===== src/rtl/uart_rx_ss.sv =====
// uart_rx_ss: UART receiver for the krv_c peripheral subsystem.
// It takes 8N1 frames from the uart_rx pin and writes them into a
// first-word-fall-through receive FIFO. It also reports framing and
// overrun errors.
//
// Optional feature: define UART_RX_PARITY_EN to add a parity bit between
// the data bits and the stop bit. PARITY_ODD selects the parity sense.
// That build also has the parity_err port.
//
// Ports:
//   cpu_clk      single clock, rising edge
//   rst          synchronous, active-high reset
//   uart_rx      asynchronous serial input, idles high
//   rx_data      FIFO head byte, valid while rx_valid
//   rx_valid     FIFO not empty
//   rx_ready     pops the head when rx_valid && rx_ready
//   rx_fifo_cnt  current FIFO occupancy
//   rx_busy      receiver FSM is not idle
//   frame_err    sticky, stop bit sampled low
//   overrun_err  sticky, good byte arrived while the FIFO was full
//   parity_err   sticky, parity mismatch (UART_RX_PARITY_EN only)
//   err_clr      clears all sticky error flags
module uart_rx_ss #(
  parameter int BAUD_DIV   = 16,
  parameter int FIFO_DEPTH = 4,
  parameter bit PARITY_ODD = 1'b0
) (
  input  logic                            cpu_clk,
  input  logic                            rst,
  input  logic                            uart_rx,
  output logic [7:0]                      rx_data,
  output logic                            rx_valid,
  input  logic                            rx_ready,
  output logic [$clog2(FIFO_DEPTH+1)-1:0] rx_fifo_cnt,
  output logic                            rx_busy,
  output logic                            frame_err,
  output logic                            overrun_err,
`ifdef UART_RX_PARITY_EN
  output logic                            parity_err,
`endif
  input  logic                            err_clr
);

  localparam int unsigned CW   = $clog2(BAUD_DIV);
  localparam int unsigned AW   = $clog2(FIFO_DEPTH);
  localparam int unsigned NW   = $clog2(FIFO_DEPTH+1);
  localparam int unsigned MID  = BAUD_DIV / 2;
  localparam logic [CW-1:0] C_V0  = CW'(MID - 1);
  localparam logic [CW-1:0] C_V1  = CW'(MID);
  localparam logic [CW-1:0] C_DEC = CW'(MID + 1);
  localparam logic [CW-1:0] C_END = CW'(BAUD_DIV - 1);
  localparam logic [NW-1:0] FULL_CNT = NW'(FIFO_DEPTH);

`ifdef UART_RX_PARITY_EN
  localparam logic [2:0] LAST_BIT = 3'd7;
  typedef enum logic [2:0] {IDLE, START, DATA, PARITY, STOP, WAIT_IDLE} state_t;
`else
  // PARITY_ODD has no effect in 8N1 builds. It is referenced here only so
  // that the parameter list stays the same in both builds.
  localparam logic [2:0] LAST_BIT = 3'(7 + (PARITY_ODD ? 0 : 0));
  typedef enum logic [2:0] {IDLE, START, DATA, STOP, WAIT_IDLE} state_t;
`endif

  state_t state, state_nxt;

  logic       s1, s2, rxs_d;
  logic [2:0] sync_ok;
  logic       rxs, rx_fall, vote, at_dec, at_end;
  logic [CW-1:0] cnt;
  logic       v_a, v_b;
  logic [7:0] shreg;
  logic [2:0] bit_idx;
  logic       push_req, set_frame, do_push, pop, full;
`ifdef UART_RX_PARITY_EN
  logic       par_bad, set_par;
`endif

  logic [7:0]    mem [FIFO_DEPTH];
  logic [AW-1:0] wr_ptr, rd_ptr;

  // sync_ok fills with ones as real line samples reach rxs_d. A line that
  // is still low after reset therefore does not look like a start edge.
  always_ff @(posedge cpu_clk) begin
    if (rst) begin
      s1      <= 1'b1;
      s2      <= 1'b1;
      rxs_d   <= 1'b1;
      sync_ok <= '0;
    end else begin
      s1      <= uart_rx;
      s2      <= s1;
      rxs_d   <= s2;
      sync_ok <= {sync_ok[1:0], 1'b1};
    end
  end

  assign rxs     = s2;
  assign rx_fall = sync_ok[2] & rxs_d & ~rxs;
  assign at_dec  = (cnt == C_DEC);
  assign at_end  = (cnt == C_END);
  assign vote    = (v_a & v_b) | (v_a & rxs) | (v_b & rxs);

  always_ff @(posedge cpu_clk) begin
    if (rst) state <= IDLE;
    else     state <= state_nxt;
  end

  always_comb begin
    state_nxt = state;
    push_req  = 1'b0;
    set_frame = 1'b0;
`ifdef UART_RX_PARITY_EN
    set_par   = 1'b0;
`endif
    case (state)
      IDLE:      if (rx_fall) state_nxt = START;
      START: begin
        if (at_dec && vote) state_nxt = IDLE;
        else if (at_end)    state_nxt = DATA;
      end
      DATA: begin
        if (at_end && bit_idx == LAST_BIT) begin
`ifdef UART_RX_PARITY_EN
          state_nxt = PARITY;
`else
          state_nxt = STOP;
`endif
        end
      end
`ifdef UART_RX_PARITY_EN
      PARITY:    if (at_end) state_nxt = STOP;
`endif
      STOP: begin
        if (at_dec) begin
          if (!vote) begin
            set_frame = 1'b1;
            state_nxt = WAIT_IDLE;
          end else begin
`ifdef UART_RX_PARITY_EN
            if (par_bad) set_par  = 1'b1;
            else         push_req = 1'b1;
`else
            push_req  = 1'b1;
`endif
            state_nxt = IDLE;
          end
        end
      end
      WAIT_IDLE: if (rxs) state_nxt = IDLE;
      default:   state_nxt = IDLE;
    endcase
  end

  always_ff @(posedge cpu_clk) begin
    if (rst) begin
      cnt     <= '0;
      v_a     <= 1'b1;
      v_b     <= 1'b1;
      shreg   <= '0;
      bit_idx <= '0;
`ifdef UART_RX_PARITY_EN
      par_bad <= 1'b0;
`endif
    end else begin
      if (state == IDLE) cnt <= '0;
      else               cnt <= at_end ? '0 : cnt + 1'b1;
      if (cnt == C_V0) v_a <= rxs;
      if (cnt == C_V1) v_b <= rxs;
      if (state == DATA && at_dec) shreg <= {vote, shreg[7:1]};
      if (state == START)              bit_idx <= '0;
      else if (state == DATA && at_end) bit_idx <= bit_idx + 1'b1;
`ifdef UART_RX_PARITY_EN
      if (state == PARITY && at_dec) par_bad <= ^{shreg, vote} ^ PARITY_ODD;
`endif
    end
  end

  assign rx_busy  = (state != IDLE);
  assign rx_valid = (rx_fifo_cnt != '0);
  assign full     = (rx_fifo_cnt == FULL_CNT);
  assign pop      = rx_valid & rx_ready;
  // When the FIFO is full, a push in the same cycle as a pop writes the
  // slot that the pop frees.
  assign do_push  = push_req & (~full | pop);
  assign rx_data  = mem[rd_ptr];

  always_ff @(posedge cpu_clk) begin
    if (rst) begin
      for (int unsigned i = 0; i < FIFO_DEPTH; i++) mem[i] <= '0;
      wr_ptr      <= '0;
      rd_ptr      <= '0;
      rx_fifo_cnt <= '0;
    end else begin
      if (do_push) begin
        mem[wr_ptr] <= shreg;
        wr_ptr      <= wr_ptr + 1'b1;
      end
      if (pop) rd_ptr <= rd_ptr + 1'b1;
      case ({do_push, pop})
        2'b10:   rx_fifo_cnt <= rx_fifo_cnt + 1'b1;
        2'b01:   rx_fifo_cnt <= rx_fifo_cnt - 1'b1;
        default: rx_fifo_cnt <= rx_fifo_cnt;
      endcase
    end
  end

  // A set in the same cycle as err_clr takes priority over the clear.
  always_ff @(posedge cpu_clk) begin
    if (rst) begin
      frame_err   <= 1'b0;
      overrun_err <= 1'b0;
`ifdef UART_RX_PARITY_EN
      parity_err  <= 1'b0;
`endif
    end else begin
      if (set_frame)    frame_err <= 1'b1;
      else if (err_clr) frame_err <= 1'b0;
      if (push_req && full && !pop) overrun_err <= 1'b1;
      else if (err_clr)             overrun_err <= 1'b0;
`ifdef UART_RX_PARITY_EN
      if (set_par)      parity_err <= 1'b1;
      else if (err_clr) parity_err <= 1'b0;
`endif
    end
  end

endmodule


===== config.mk =====
export PLATFORM = ihp-sg13g2
export DESIGN_NAME = uart_rx_ss
export DESIGN_NICKNAME = d
export VERILOG_FILES = /design/src/rtl/uart_rx_ss.sv
export SDC_FILE = /design/constraint.sdc
export NUM_CORES = 1
export LEC_CHECK = 0
export BUFFER_PORTS_ARGS = -buffer_cell sg13g2_buf_2
export CELL_PAD_IN_SITES_DETAIL_PLACEMENT = 0
export CELL_PAD_IN_SITES_GLOBAL_PLACEMENT = 1
export CORE_MARGIN = 22
export CORE_UTILIZATION = 30
export CTS_CLUSTER_DIAMETER = 30
export DETAILED_ROUTE_END_ITERATION = 8
export PLACE_DENSITY_LB_ADDON = 0.1
export SYNTH_ARGS = -nofsm -noshare
export SYNTH_HDL_FRONTEND = slang
export SYNTH_SLANG_ARGS = --single-unit

===== constraint.sdc =====
create_clock -name cpu_clk -period 1.85 [get_ports cpu_clk]
set_input_delay 0.37 -clock cpu_clk [delete_from_list [all_inputs] [get_ports cpu_clk]]
set_output_delay 0.37 -clock cpu_clk [all_outputs]
set_load 0.01 [all_outputs]

Word-level counts from Yosys, hierarchy flattened --
Memories as Yosys holds them, arrays and structs flattened. A register that Yosys moved wholly into a read port is not among the register bits. Index checks and enable logic that the tools add are counted.
Storage, ports and cells: flip-flop bits (word level) 35, latch bits 0, RAM bits 32, memory bits (read-only) 0, input bits 5, output and inout bits 15, word-level logic and storage cells 98, memories 1
Operators by class: add/sub/neg operators 6, multiply operators 0, divide/modulo/power cells 0, order comparisons 0, equality and inequality tests 17, shift operators 0, mux-type cells 29, bitwise logic cells 12, reduce and logical (&&, ||, !) cells 17
Memory list:
- mem | depth 4, bits a word 8, read ports 1, clocked after memory_dff 1, write ports 4, line 78 | logic [7:0] mem [FIFO_DEPTH];
Operator list (count):
- two-way mux 3 bit | 7
- two-way mux 1 bit | 16
- one-hot mux 3 bit (5 select lines) | 1
- equality test 4 bit, second input constant | 3
- equality test 3 bit, second input constant | 3
- two-way mux 8 bit | 1
- inequality test 2 bit, second input constant | 4
- OR reduction 8 bit | 1
- AND 1 bit | 7
- adder 3 x 1 -> 3 bit, second input constant | 2
- equality test 3 x 2 -> 1 bit, second input constant | 2
- logical AND 1 bit | 6
- two-way mux 2 bit | 3
- one-hot mux 3 bit (2 select lines) | 1
- nonzero test 2 bit | 3
- nonzero test 3 bit | 2
- AND reduction 5 bit | 1
- adder 2 x 1 -> 2 bit, second input constant | 2
- adder 4 x 1 -> 4 bit, second input constant | 1
- equality test 4 x 3 -> 1 bit, second input constant | 1
- equality test 3 x 1 -> 1 bit, second input constant | 1
- zero test 3 bit | 1
- inequality test 3 bit, second input constant | 1
- bitwise OR 1 bit | 3
- other kinds (7) | 8

Longest topological paths before layout --
Gate-level depths: netlist (run 1).
depth after elaboration 12, mapped depth 8, gate-level depth less buffers 5

Worst setup path after synthesis (run 1) --
OpenSTA, ideal clock, no wires.
path type register to register, start point register cnt[0], end point memory mem[0][0], library setup time 118 ps, data arrival time 1138 ps, data required time 1732 ps, path slack 594 ps, stages on the path, launching flop included 7, buffers on the path 1, period minus slack after synthesis 1256 ps, cell sequence dfrbpq_1 and2_1 and4_1 nand3b_1 or4_1 buf_4 mux2_1
RTL lines:
- start, declared | line 69 | logic [CW-1:0] cnt;
- start signal, assigned | line 166 | else cnt <= at_end ? '0 : cnt + 1'b1;
- end, declared | line 78

==> summary.txt, run 1 <==
Place
  • DP HPWL: 7910 um
  • IO buf count: 19
  • GPL Wtd Cong: just under 0.5
  • Placement Cell Area: 6860 sq um

STA
  • Max_slew headroom: between 80 and 90%
  • Worst hold margin: around 240 ps
  • Max-fanout violation count: 1
  • Maximum clock rate: 0.633 GHz
  • Period minus WS final: 1580 ps
  • Final Hold Fails: 0
  • Fin. max-slew vios: 0
  • Final Cycle Share: roughly 85%
  • Worst Skew: approximately 13 ps
  • Endpoints failing setup: 0
  • Least-Margin Pin Slew: between 400 and 500 ps
  • Total negative slack: 0 ps
  • RSZ-0062 raised after global routing: no

Routing
  • Wirelength per Cell: about 25 um
  • ANT nets after route: 0
  • Via count: about 2.4k
  • DRC Markers: 0
  • DR iter-0 viols: 73
  • DRT Pass-1 Iters: 4
  • Via density: around 5.5
  • Drt total wl: roughly 11000 um

Global routing
  • Top Usage Layer GRT: Metal2
  • Largest net degree at the start of global routing: 17
  • Metal3 global-route usage: 8.02%
  • GR Util Metal4: 0%
  • GR Layer Usage Metal2: roughly 10%
  • Initial antenna violation count: 0
  • First-pass GRT wire length: about 18000 um
  • GRT Overall Usage: around 4.5%
  • GRT overflow: 0
  • Vias in the first global route: ~2.7k

Yosys
  • Synth top area cells: dfrbpq_1 55%, mux2_1 7.9%, mux4_1 4.9%
  • Cell accounting for the most synthesized area: dfrbpq_1
  • Syn avg cell area: roughly 19 sq um
  • Top-count cell post-synth: dfrbpq_1
  • Synth top area share: between 50% and 60%
  • Sequential area share after synthesis: a little over half
  • Top post-synthesis cells by count: 69 x dfrbpq_1, 42 x nand2_1, 27 x mux2_1
  • Synth Warn #: 1
  • Synth Register Bits: 69
  • Top_reg_cell synth: dfrbpq_1
  • Synthesized area: just over 6000 sq um
  • Post-synthesis cell type count: 32
  • Post-Syn Instances: ~320

CTS
  • Clock-pin slew on the worst setup and hold paths: 30 ps
  • # resized after CTS: 0
  • CTS Buffer Depth: 2
  • TritonCTS clock tree: done
  • CTS H-tree lvls: 4
  • Post-CTS Setup Inserts: 0
  • Clk sinks: 69
  • Worst-skew pair later-pin latency: about 300 ps
  • Num CTS Buffers: 17
  • CTS Hold Bufs: 0
  • Root buf cell: buf_8

Power and ir drop
  • Peak supply drop: about 0.011 V
  • Comb pwr share: 2.5%
  • Clock Power Share: 46.4%
  • Sw Ratio: between 10% and 20%
  • Part of the power in registers: 51.1%
  • Pwr per Cell Area: 520 nW/um^2
  • Switching pwr: ~0.62 mW
  • Static Leakage: between 800 and 900 nW
  • Pwr Total: ~4 mW
  • Int Pwr: about 3.4 mW

Layout
  • Multi-input gate area: 2580 sq um
  • FF+latch area: about 3400 sq um
  • P&R area growth vs syn: 24.3%
  • Cell area after layout: 7670 sq um
  • Layout Nets: between 400 and 500
  • Fillers: roughly 1.3k
  • Share of layout cells above drive strength 1: 10.2%
  • Ant. Diodes: 0

Worst setup path
  • Worst Path Required: 1480 ps
  • CP arrival: 1210 ps
  • Crit Path Max Fanout: 8
  • Worst Setup End Kind: primary output
  • CP max stage cell: dfrbpq_1
  • Largest stage delay, worst path: between 400 and 500 ps
  • CP cell instances: mux4_1, buf_2
  • Setup crit start kind: flop
  • CP Class: reg -> out

Die
  • Die width: roughly 190 um
  • Total number of tap cells: 0
  • Core Area: between 20000 and 25000 sq um
  • Full die area: 35100 sq um
  • I/O pin count: 20
  • Starting Density: 30.9%
  • Die Ht: between 150 and 200 um
  • Std cell rows: 37

Flow run
  • Max Cap Viol: 0

Outcome
  • Outcome: finished with violations
  • Failing checks: fanout limit

Min path
  • Hold WC Path Type: in -> reg
## metrics by stage
stage	std cells	utilization, %	worst slack (ps)
floorplan	389	-	594
global placement	412	34.3	359
detailed placement	412	34.3	308
CTS	440	38.3	229
global route	440	38.3	186
finish	440	38.3	271
## routing by layer
layer,wire (um),up-vias
Metal1,-,1340
Metal2,5620,1089
Metal3,5410,10
Metal4,31,0
Metal5,0,-
## sequential cells by signal, indices dropped and copies added (netlist names), named ones only
| register | cells |
|---|---|
| rxs | 1 |
| cnt | 4 |
| bit_idx | 3 |
| rxs_d | 1 |
| rx_fifo_cnt | 3 |
| frame_err | 1 |
| shreg | 8 |
| mem | 32 |
| v_a | 1 |
| overrun_err | 1 |
| rd_ptr | 2 |
| state | 3 |
| s1 | 1 |
| v_b | 1 |
| sync_ok | 3 |
| wr_ptr | 2 |
## cells in the final DEF, fill, tap and decap left out, types with 4 or more instances in the layout
master and count:
mux4_1 8, buf_2 20, inv_1 20, buf_16 16, or2_1 4, or4_1 4
xor2_1 4, nor2_1 18, xnor2_1 5, nor4_1 5, nand2_1 42, nor3_1 7
tiehi 69, o21ai_1 7, and2_1 11, a21oi_1 23, mux2_1 27, nor2b_1 21
buf_1 20, dfrbpq_1 69, nand3_1 14
## worst max-delay path: cells and delay by family, from the launching register on
kind                   cells  cell delay, ps
buffers and inverters      1             100
DFF                        1             470
muxes                      1             340
## cell families after synthesis
logic type	share of synthesized area (%)
AO/OA/AOI/OAI	5.20
XOR/XNOR	2.12
buffers and inverters	3.32
flip-flops	54.8
multiplexers	12.9
other	0.118
AND/OR/NAND/NOR	21.6
## power by group through the flow
stage               logic (mW)  registers (mW)  clock network (mW)
finish                  0.0993            2.04                1.85
detailed placement      0.0988            2.06                   0
global route             0.116            2.04                1.97
CTS                     0.0992            2.04                1.90
global placement         0.100            2.06                   0
floorplan               0.0697            2.05                   0
## path summary, 6_finish.rpt
kind / from / to / slack (ps) / cells past startpoint
worst max-delay path: flop / rx_data[6] / 270 / 2
worst min-delay path: uart_rx / s1 / 240 / 2
worst max register to register: cnt[0] / mem[0][7] / 310 / 5
worst min register to register: sync_ok[0] / sync_ok[1] / 260 / 1
## area by class of cell
cell class | instances | area share, %
Clock buffer | 17 | 9.77
Multi-Input combinational cell | 224 | 33.6
Sequential cell | 69 | 44.1
Inverter | 9 | 0.639
Tie cell | 69 | 6.53
Clock inverter | 11 | 0.781
Timing Repair Buffer | 41 | 4.57
Power figures use the tool's default switching activity.
==> inputs of run 2 (changes only) <==
--- a/config.mk
+++ b/config.mk
@@ -12,6 +12,7 @@
 export CORE_UTILIZATION = 30
 export CTS_CLUSTER_DIAMETER = 30
 export DETAILED_ROUTE_END_ITERATION = 8
+export MAX_ROUTING_LAYER = Metal4
 export PLACE_DENSITY_LB_ADDON = 0.1
 export SYNTH_ARGS = -nofsm -noshare
 export SYNTH_HDL_FRONTEND = slang
==> summary.txt, run 2 (synthesis gave the netlist of run 1 again) <==
Global routing
  • GRT Overall Usage: 6.30% (+1.8 points)
  • Vias in the first global route: 2713 (+0.48%)
  • GRT overflow: 0 (unchanged)
  • Initial antenna violation count: 0 (unchanged)
  • Largest net degree at the start of global routing: 17 (unchanged)
  • First-pass GRT wire length: 17800 um (+0.20%)

STA
  • Slack of the critical path: 267 ps (-3.65 ps)
  • Endpoints failing setup: 0 (unchanged)
  • Period minus WS final: 1580 ps (+3.65 ps)
  • Fin. max-slew vios: 0 (unchanged)
  • Max_slew headroom: 81.4% (-0.16 points)
  • Total negative slack: 0 ps (unchanged)
  • Worst Skew: 12.0 ps (-0.923 ps)
  • Maximum clock rate: 0.632 GHz (-0.23%)
  • Final Hold Fails: 0 (unchanged)
  • Max-fanout violation count: 1 (unchanged)
  • Least-Margin Pin Slew: 467 ps (+4.13 ps)
  • RSZ-0062 raised after global routing: no
  • Final Cycle Share: 85.5% (+0.20 points)

Place
  • IO buf count: 19 (unchanged)
  • GPL Wtd Cong: 0.592 (+23%)
  • Placement Setup Slack: 308 ps (unchanged)
  • DP HPWL: 7910 um (unchanged)

CTS
  • # resized after CTS: 0 (unchanged)
  • Num CTS Buffers: 17 (unchanged)
  • CTS Hold Bufs: 0 (unchanged)
  • TritonCTS clock tree: done
  • Clk sinks: 69 (unchanged)
  • Worst-skew pair later-pin latency: 300 ps (about the same)
  • Clock-pin slew on the worst setup and hold paths: 30 ps (about the same)
  • Post-CTS Setup Inserts: 0 (unchanged)
  • CTS H-tree lvls: 4 (unchanged)
  • Root buf cell: buf_8
  • CTS Buffer Depth: 2 (unchanged)

Die
  • Die Ht: 187 um (unchanged)
  • I/O pin count: 20 (unchanged)
  • Die width: 187 um (unchanged)
  • Starting Density: 30.9% (unchanged)
  • Total number of tap cells: 0 (unchanged)
  • Full die area: 35100 sq um (unchanged)
  • Core Area: 20000 sq um (unchanged)
  • Std cell rows: 37 (unchanged)

Routing
  • Via density: 5.55 (about the same)
  • DRT Pass-1 Iters: 4 (unchanged)
  • Drt total wl: 11100 um (+0.14%)
  • Via count: 2441 (+0.082%)
  • ANT nets after route: 0 (unchanged)
  • Wirelength per Cell: 25.2 um (+0.14%)
  • DR iter-0 viols: 70 (-4.1%)
  • DRC Markers: 0 (unchanged)

Worst setup path
  • Crit Path Max Fanout: 8 (unchanged)
  • CP arrival: 1210 ps (about the same)
  • Worst Path Required: 1480 ps (about the same)
  • Setup crit start kind: flop
  • Worst Setup End Kind: primary output
  • CP Class: reg -> out

Layout
  • P&R area growth vs syn: 24.3% (unchanged)
  • Highest-count cells in the layout ignoring fill and taps: 69 x dfrbpq_1, 69 x tiehi, 42 x nand2_1, 27 x mux2_1, 23 x a21oi_1
  • Biggest regs: mem: 32 flops, shreg: 8 flops, cnt: 4 flops
  • Layout Nets: 436 (unchanged)
  • Reg with most FFs: mem
  • Ant. Diodes: 0 (unchanged)
  • Max reg flops: 32 (unchanged)
  • Final core occ: 38.3% (unchanged)
  • Share of layout cells above drive strength 1: 10.2% (unchanged)

Power and ir drop
  • Static Leakage: 806 nW (unchanged)
  • Pwr per Cell Area: 520 nW/um^2 (about the same)
  • Peak supply drop: 0.0114 V (-0.23%)

Flow run
  • Max Cap Viol: 0 (unchanged)

Min path
  • Hold WC Path Type: in -> reg

Outcome
  • Failing checks: fanout limit
  • Outcome: finished with violations
## run 2: cell counts in the layout (fill, tap and decap cells not counted)
Identical to the previous run, type by type.
## run 2: per-stage QoR
step	cell area, sq um	cells	hold WS (ps)	power, mW
global placement	6860	412	250	2.16
floorplan	6670	389	246	2.12
CTS	7670	440	226	4.04
detailed placement	6860	412	252	2.16
global route	7670	440	225	4.13
finish	7670	440	242	3.99
## run 2: final cells by class
cell class	count	area [sq um]
clock buffer	17	749
clock inverter	11	59.9
fill	1276	12300
inverter	9	49.0
multi-input combinational	224	2580
sequential	69	3380
tie	69	501
timing repair buffer	41	350
## run 2: worst paths after layout
check / from / depth (start not counted) / to / slack (ps)
setup / recovery: flop / 2 / rx_data[6] / 270
hold / removal: uart_rx / 2 / s1 / 240
setup reg to reg: cnt[0] / 5 / mem[0][7] / 320
hold reg to reg: sync_ok[0] / 1 / sync_ok[1] / 260
## run 2: report_power, final
group / switching, mW / internal (mW)
Sequential: 0.0128 / 2.03
Clock: 0.540 / 1.31
Combinational: 0.0669 / 0.0322
Total: 0.620 / 3.37
## run 2: layer usage
metal	vias up	GRT usage, %	routed length [um]
Metal5	-	-	0
Metal4	0	0	86
Metal3	21	7.98	5450
Metal2	1085	10.4	5540
Metal1	1335	-	-
## run 2: worst max-delay path: stages, from the launching register on
cell	delay, ps
dfrbpq_1	480
mux4_1	350
buf_2	100
==> inputs of run 3 (changes only) <==
--- a/config.mk
+++ b/config.mk
@@ -5,6 +5,7 @@
 export SDC_FILE = /design/constraint.sdc
 export NUM_CORES = 1
 export LEC_CHECK = 0
+export ABC_CLOCK_PERIOD_IN_PS = 1600
 export BUFFER_PORTS_ARGS = -buffer_cell sg13g2_buf_2
 export CELL_PAD_IN_SITES_DETAIL_PLACEMENT = 0
 export CELL_PAD_IN_SITES_GLOBAL_PLACEMENT = 1
==> constraint.sdc (replaced) <==
create_clock -name cpu_clk -period 1.6 [get_ports cpu_clk]
set_input_delay 0.32 -clock cpu_clk [delete_from_list [all_inputs] [get_ports cpu_clk]]
set_output_delay 0.32 -clock cpu_clk [all_outputs]
set_load 0.01 [all_outputs]
==> summary.txt, run 3 (synthesis gave the netlist of run 1 again) <==
STA
  • Period minus WS final: 1400 ps
  • RSZ-0062 raised after global routing: no
  • Fin. max-slew vios: 0 (unchanged)
  • Total negative slack: 0 ps (unchanged)
  • Final Hold Fails: 0 (unchanged)
  • Maximum clock rate: between 0.7 and 0.8 GHz
  • Worst Skew: 8.60 ps (-3.44 ps)
  • Least-Margin Pin Slew: 298 ps (-169 ps)
  • Max_slew headroom: 88.1% (+6.7 points)
  • Max-fanout violation count: 1 (unchanged)
  • Endpoints failing setup: 0 (unchanged)
  • Final Cycle Share: ~87%

Worst setup path
  • Setup crit start kind: flop
  • Worst Setup End Kind: flop
  • Largest stage delay, worst path: 240 ps (-240 ps)
  • Crit Path Max Fanout: 8 (unchanged)
  • CP arrival: 1570 ps (+360 ps)
  • CP max stage cell: dfrbpq_1
  • CP Class: reg -> reg
  • CP cell instances: and2_1, and4_1, nand3b_1, or4_1, buf_2, mux2_1
  • Worst Path Required: 1770 ps (+290 ps)

Place
  • Placement Cell Area: 6890 sq um (+0.40%)
  • IO buf count: 19 (unchanged)
  • DP HPWL: 7680 um (-2.9%)
  • GPL Wtd Cong: 0.593 (about the same)

Die
  • Std cell rows: 37 (unchanged)
  • Die Ht: 187 um (unchanged)
  • Starting Density: 30.9% (unchanged)
  • Full die area: 35100 sq um (unchanged)
  • Die width: 187 um (unchanged)
  • Core Area: 20000 sq um (unchanged)
  • I/O pin count: 20 (unchanged)
  • Total number of tap cells: 0 (unchanged)

Power and ir drop
  • Pwr per Cell Area: 599 nW/um^2 (+15%)
  • Static Leakage: 806 nW (about the same)
  • Peak supply drop: 0.00768 V (-33%)

Layout
  • Reg with most FFs: mem
  • Layout Nets: 441 (+1.1%)
  • Biggest regs: mem: 32 flops, shreg: 8 flops, cnt: 4 flops
  • Max reg flops: 32 (unchanged)
  • Ant. Diodes: 0 (unchanged)
  • Share of layout cells above drive strength 1: 11.2% (+1.0 points)
  • Highest-count cells in the layout ignoring fill and taps: 69 x dfrbpq_1, 69 x tiehi, 42 x nand2_1, 27 x mux2_1, 24 x buf_2
  • Cell area after layout: 7710 sq um (+0.54%)
  • P&R area growth vs syn: 24.9%
  • Fillers: 1252 (-1.9%)

CTS
  • Num CTS Buffers: 17 (unchanged)
  • CTS Buffer Depth: 2 (unchanged)
  • TritonCTS clock tree: done
  • Worst-skew pair later-pin latency: 300 ps (about the same)
  • CTS H-tree lvls: 4 (unchanged)
  • Clk sinks: 69 (unchanged)
  • Clock-pin slew on the worst setup and hold paths: 30 ps (about the same)
  • Root buf cell: buf_8

Routing
  • Via density: 5.43 (-2.1%)
  • Top Metal Used: Metal4
  • Wirelength per Cell: 24.4 um (-3.1%)
  • DR iter-0 viols: 62 (-11%)
  • Wl on Metal2: 5700 um (+2.9%)
  • Via count: 2416 (-1.0%)
  • Metal4 WL: 29 um (-66%)
  • Drt total wl: 10900 um (-2.0%)
  • DRT Pass-1 Iters: 4 (unchanged)
  • DRC Markers: 0 (unchanged)
  • Metal3 wire len: 5120 um (-6.0%)
  • ANT nets after route: 0 (unchanged)

Global routing
  • Vias in the first global route: 2564 (-5.5%)
  • Largest net degree at the start of global routing: 17 (unchanged)
  • Initial antenna violation count: 0 (unchanged)
  • GRT overflow: 0 (unchanged)
  • GRT Overall Usage: 6.07% (-0.22 points)
  • First-pass GRT wire length: 16900 um (-5.1%)

Min path
  • Hold WC Path Type: in -> reg

Flow run
  • Max Cap Viol: 0 (unchanged)

Outcome
  • Failing checks: fanout limit
  • Outcome: finished with violations
-- run 3: changes by cell type in the layout (fill, tap and decap cells not counted) --
cell,delta
buf_4,+2
buf_2,+4
buf_8,-1
-- run 3: per-stage QoR --
step           setup WS [ps]  hold slack, ps  std cells  utilization (%)  total power [mW]
2_1_floorplan            344             246        389                -              2.45
3_3_place_gp             138             253        416             34.4              2.49
3_5_place_dp            88.2             253        416             34.4              2.49
4_1_cts                 61.0             195        444             38.5              4.67
5_1_grt                 89.6             197        445             38.5              4.77
6_report                 203             200        445             38.5              4.62
-- run 3: area by class of cell --
class / instances / area (sq um) / share of cell area (%)
clock buffers: 17 / 749 / 9.72
clock inverters: 11 / 59.9 / 0.776
inverters: 9 / 49.0 / 0.635
multi-input cells: 224 / 2580 / 33.5
flip-flops and latches: 69 / 3380 / 43.8
tie cells: 69 / 501 / 6.49
repair buffers: 46 / 392 / 5.08
-- run 3: path summary, 6_finish.rpt --
kind,slack (ps),start,cells past startpoint,end
max,200,state[0],6,mem[0][1]
min,200,uart_rx,2,s1
max reg2reg,200,state[0],6,mem[0][1]
min reg2reg,260,sync_ok[0],1,sync_ok[1]
-- run 3: power breakdown --
part           switching (mW)  total [mW]  internal (mW)
sequential             0.0111        2.35           2.34
clock                   0.636        2.15           1.51
combinational          0.0792       0.117         0.0382
total                   0.726        4.62           3.90
-- run 3: layer usage --
metal	global-route usage, %	vias up
Metal5	-	-
Metal2	10.2	1063
Metal3	7.56	10
Metal4	0	0
Metal1	-	1343
-- run 3: timing repair --
item | in CTS | in global routing
hold buffers | 0 | 0
gates resized for setup | 0 | 0
setup endpoints to repair | 0 | 2
setup buffers | 0 | 1
-- run 3: worst max-delay path, delay by kind of cell, from the launching register on --
family                 cells  cell delay (ps)
flip-flops                 1              240
multiplexers               1              150
buffers and inverters      1              160
AND/OR/NAND/NOR            4              730
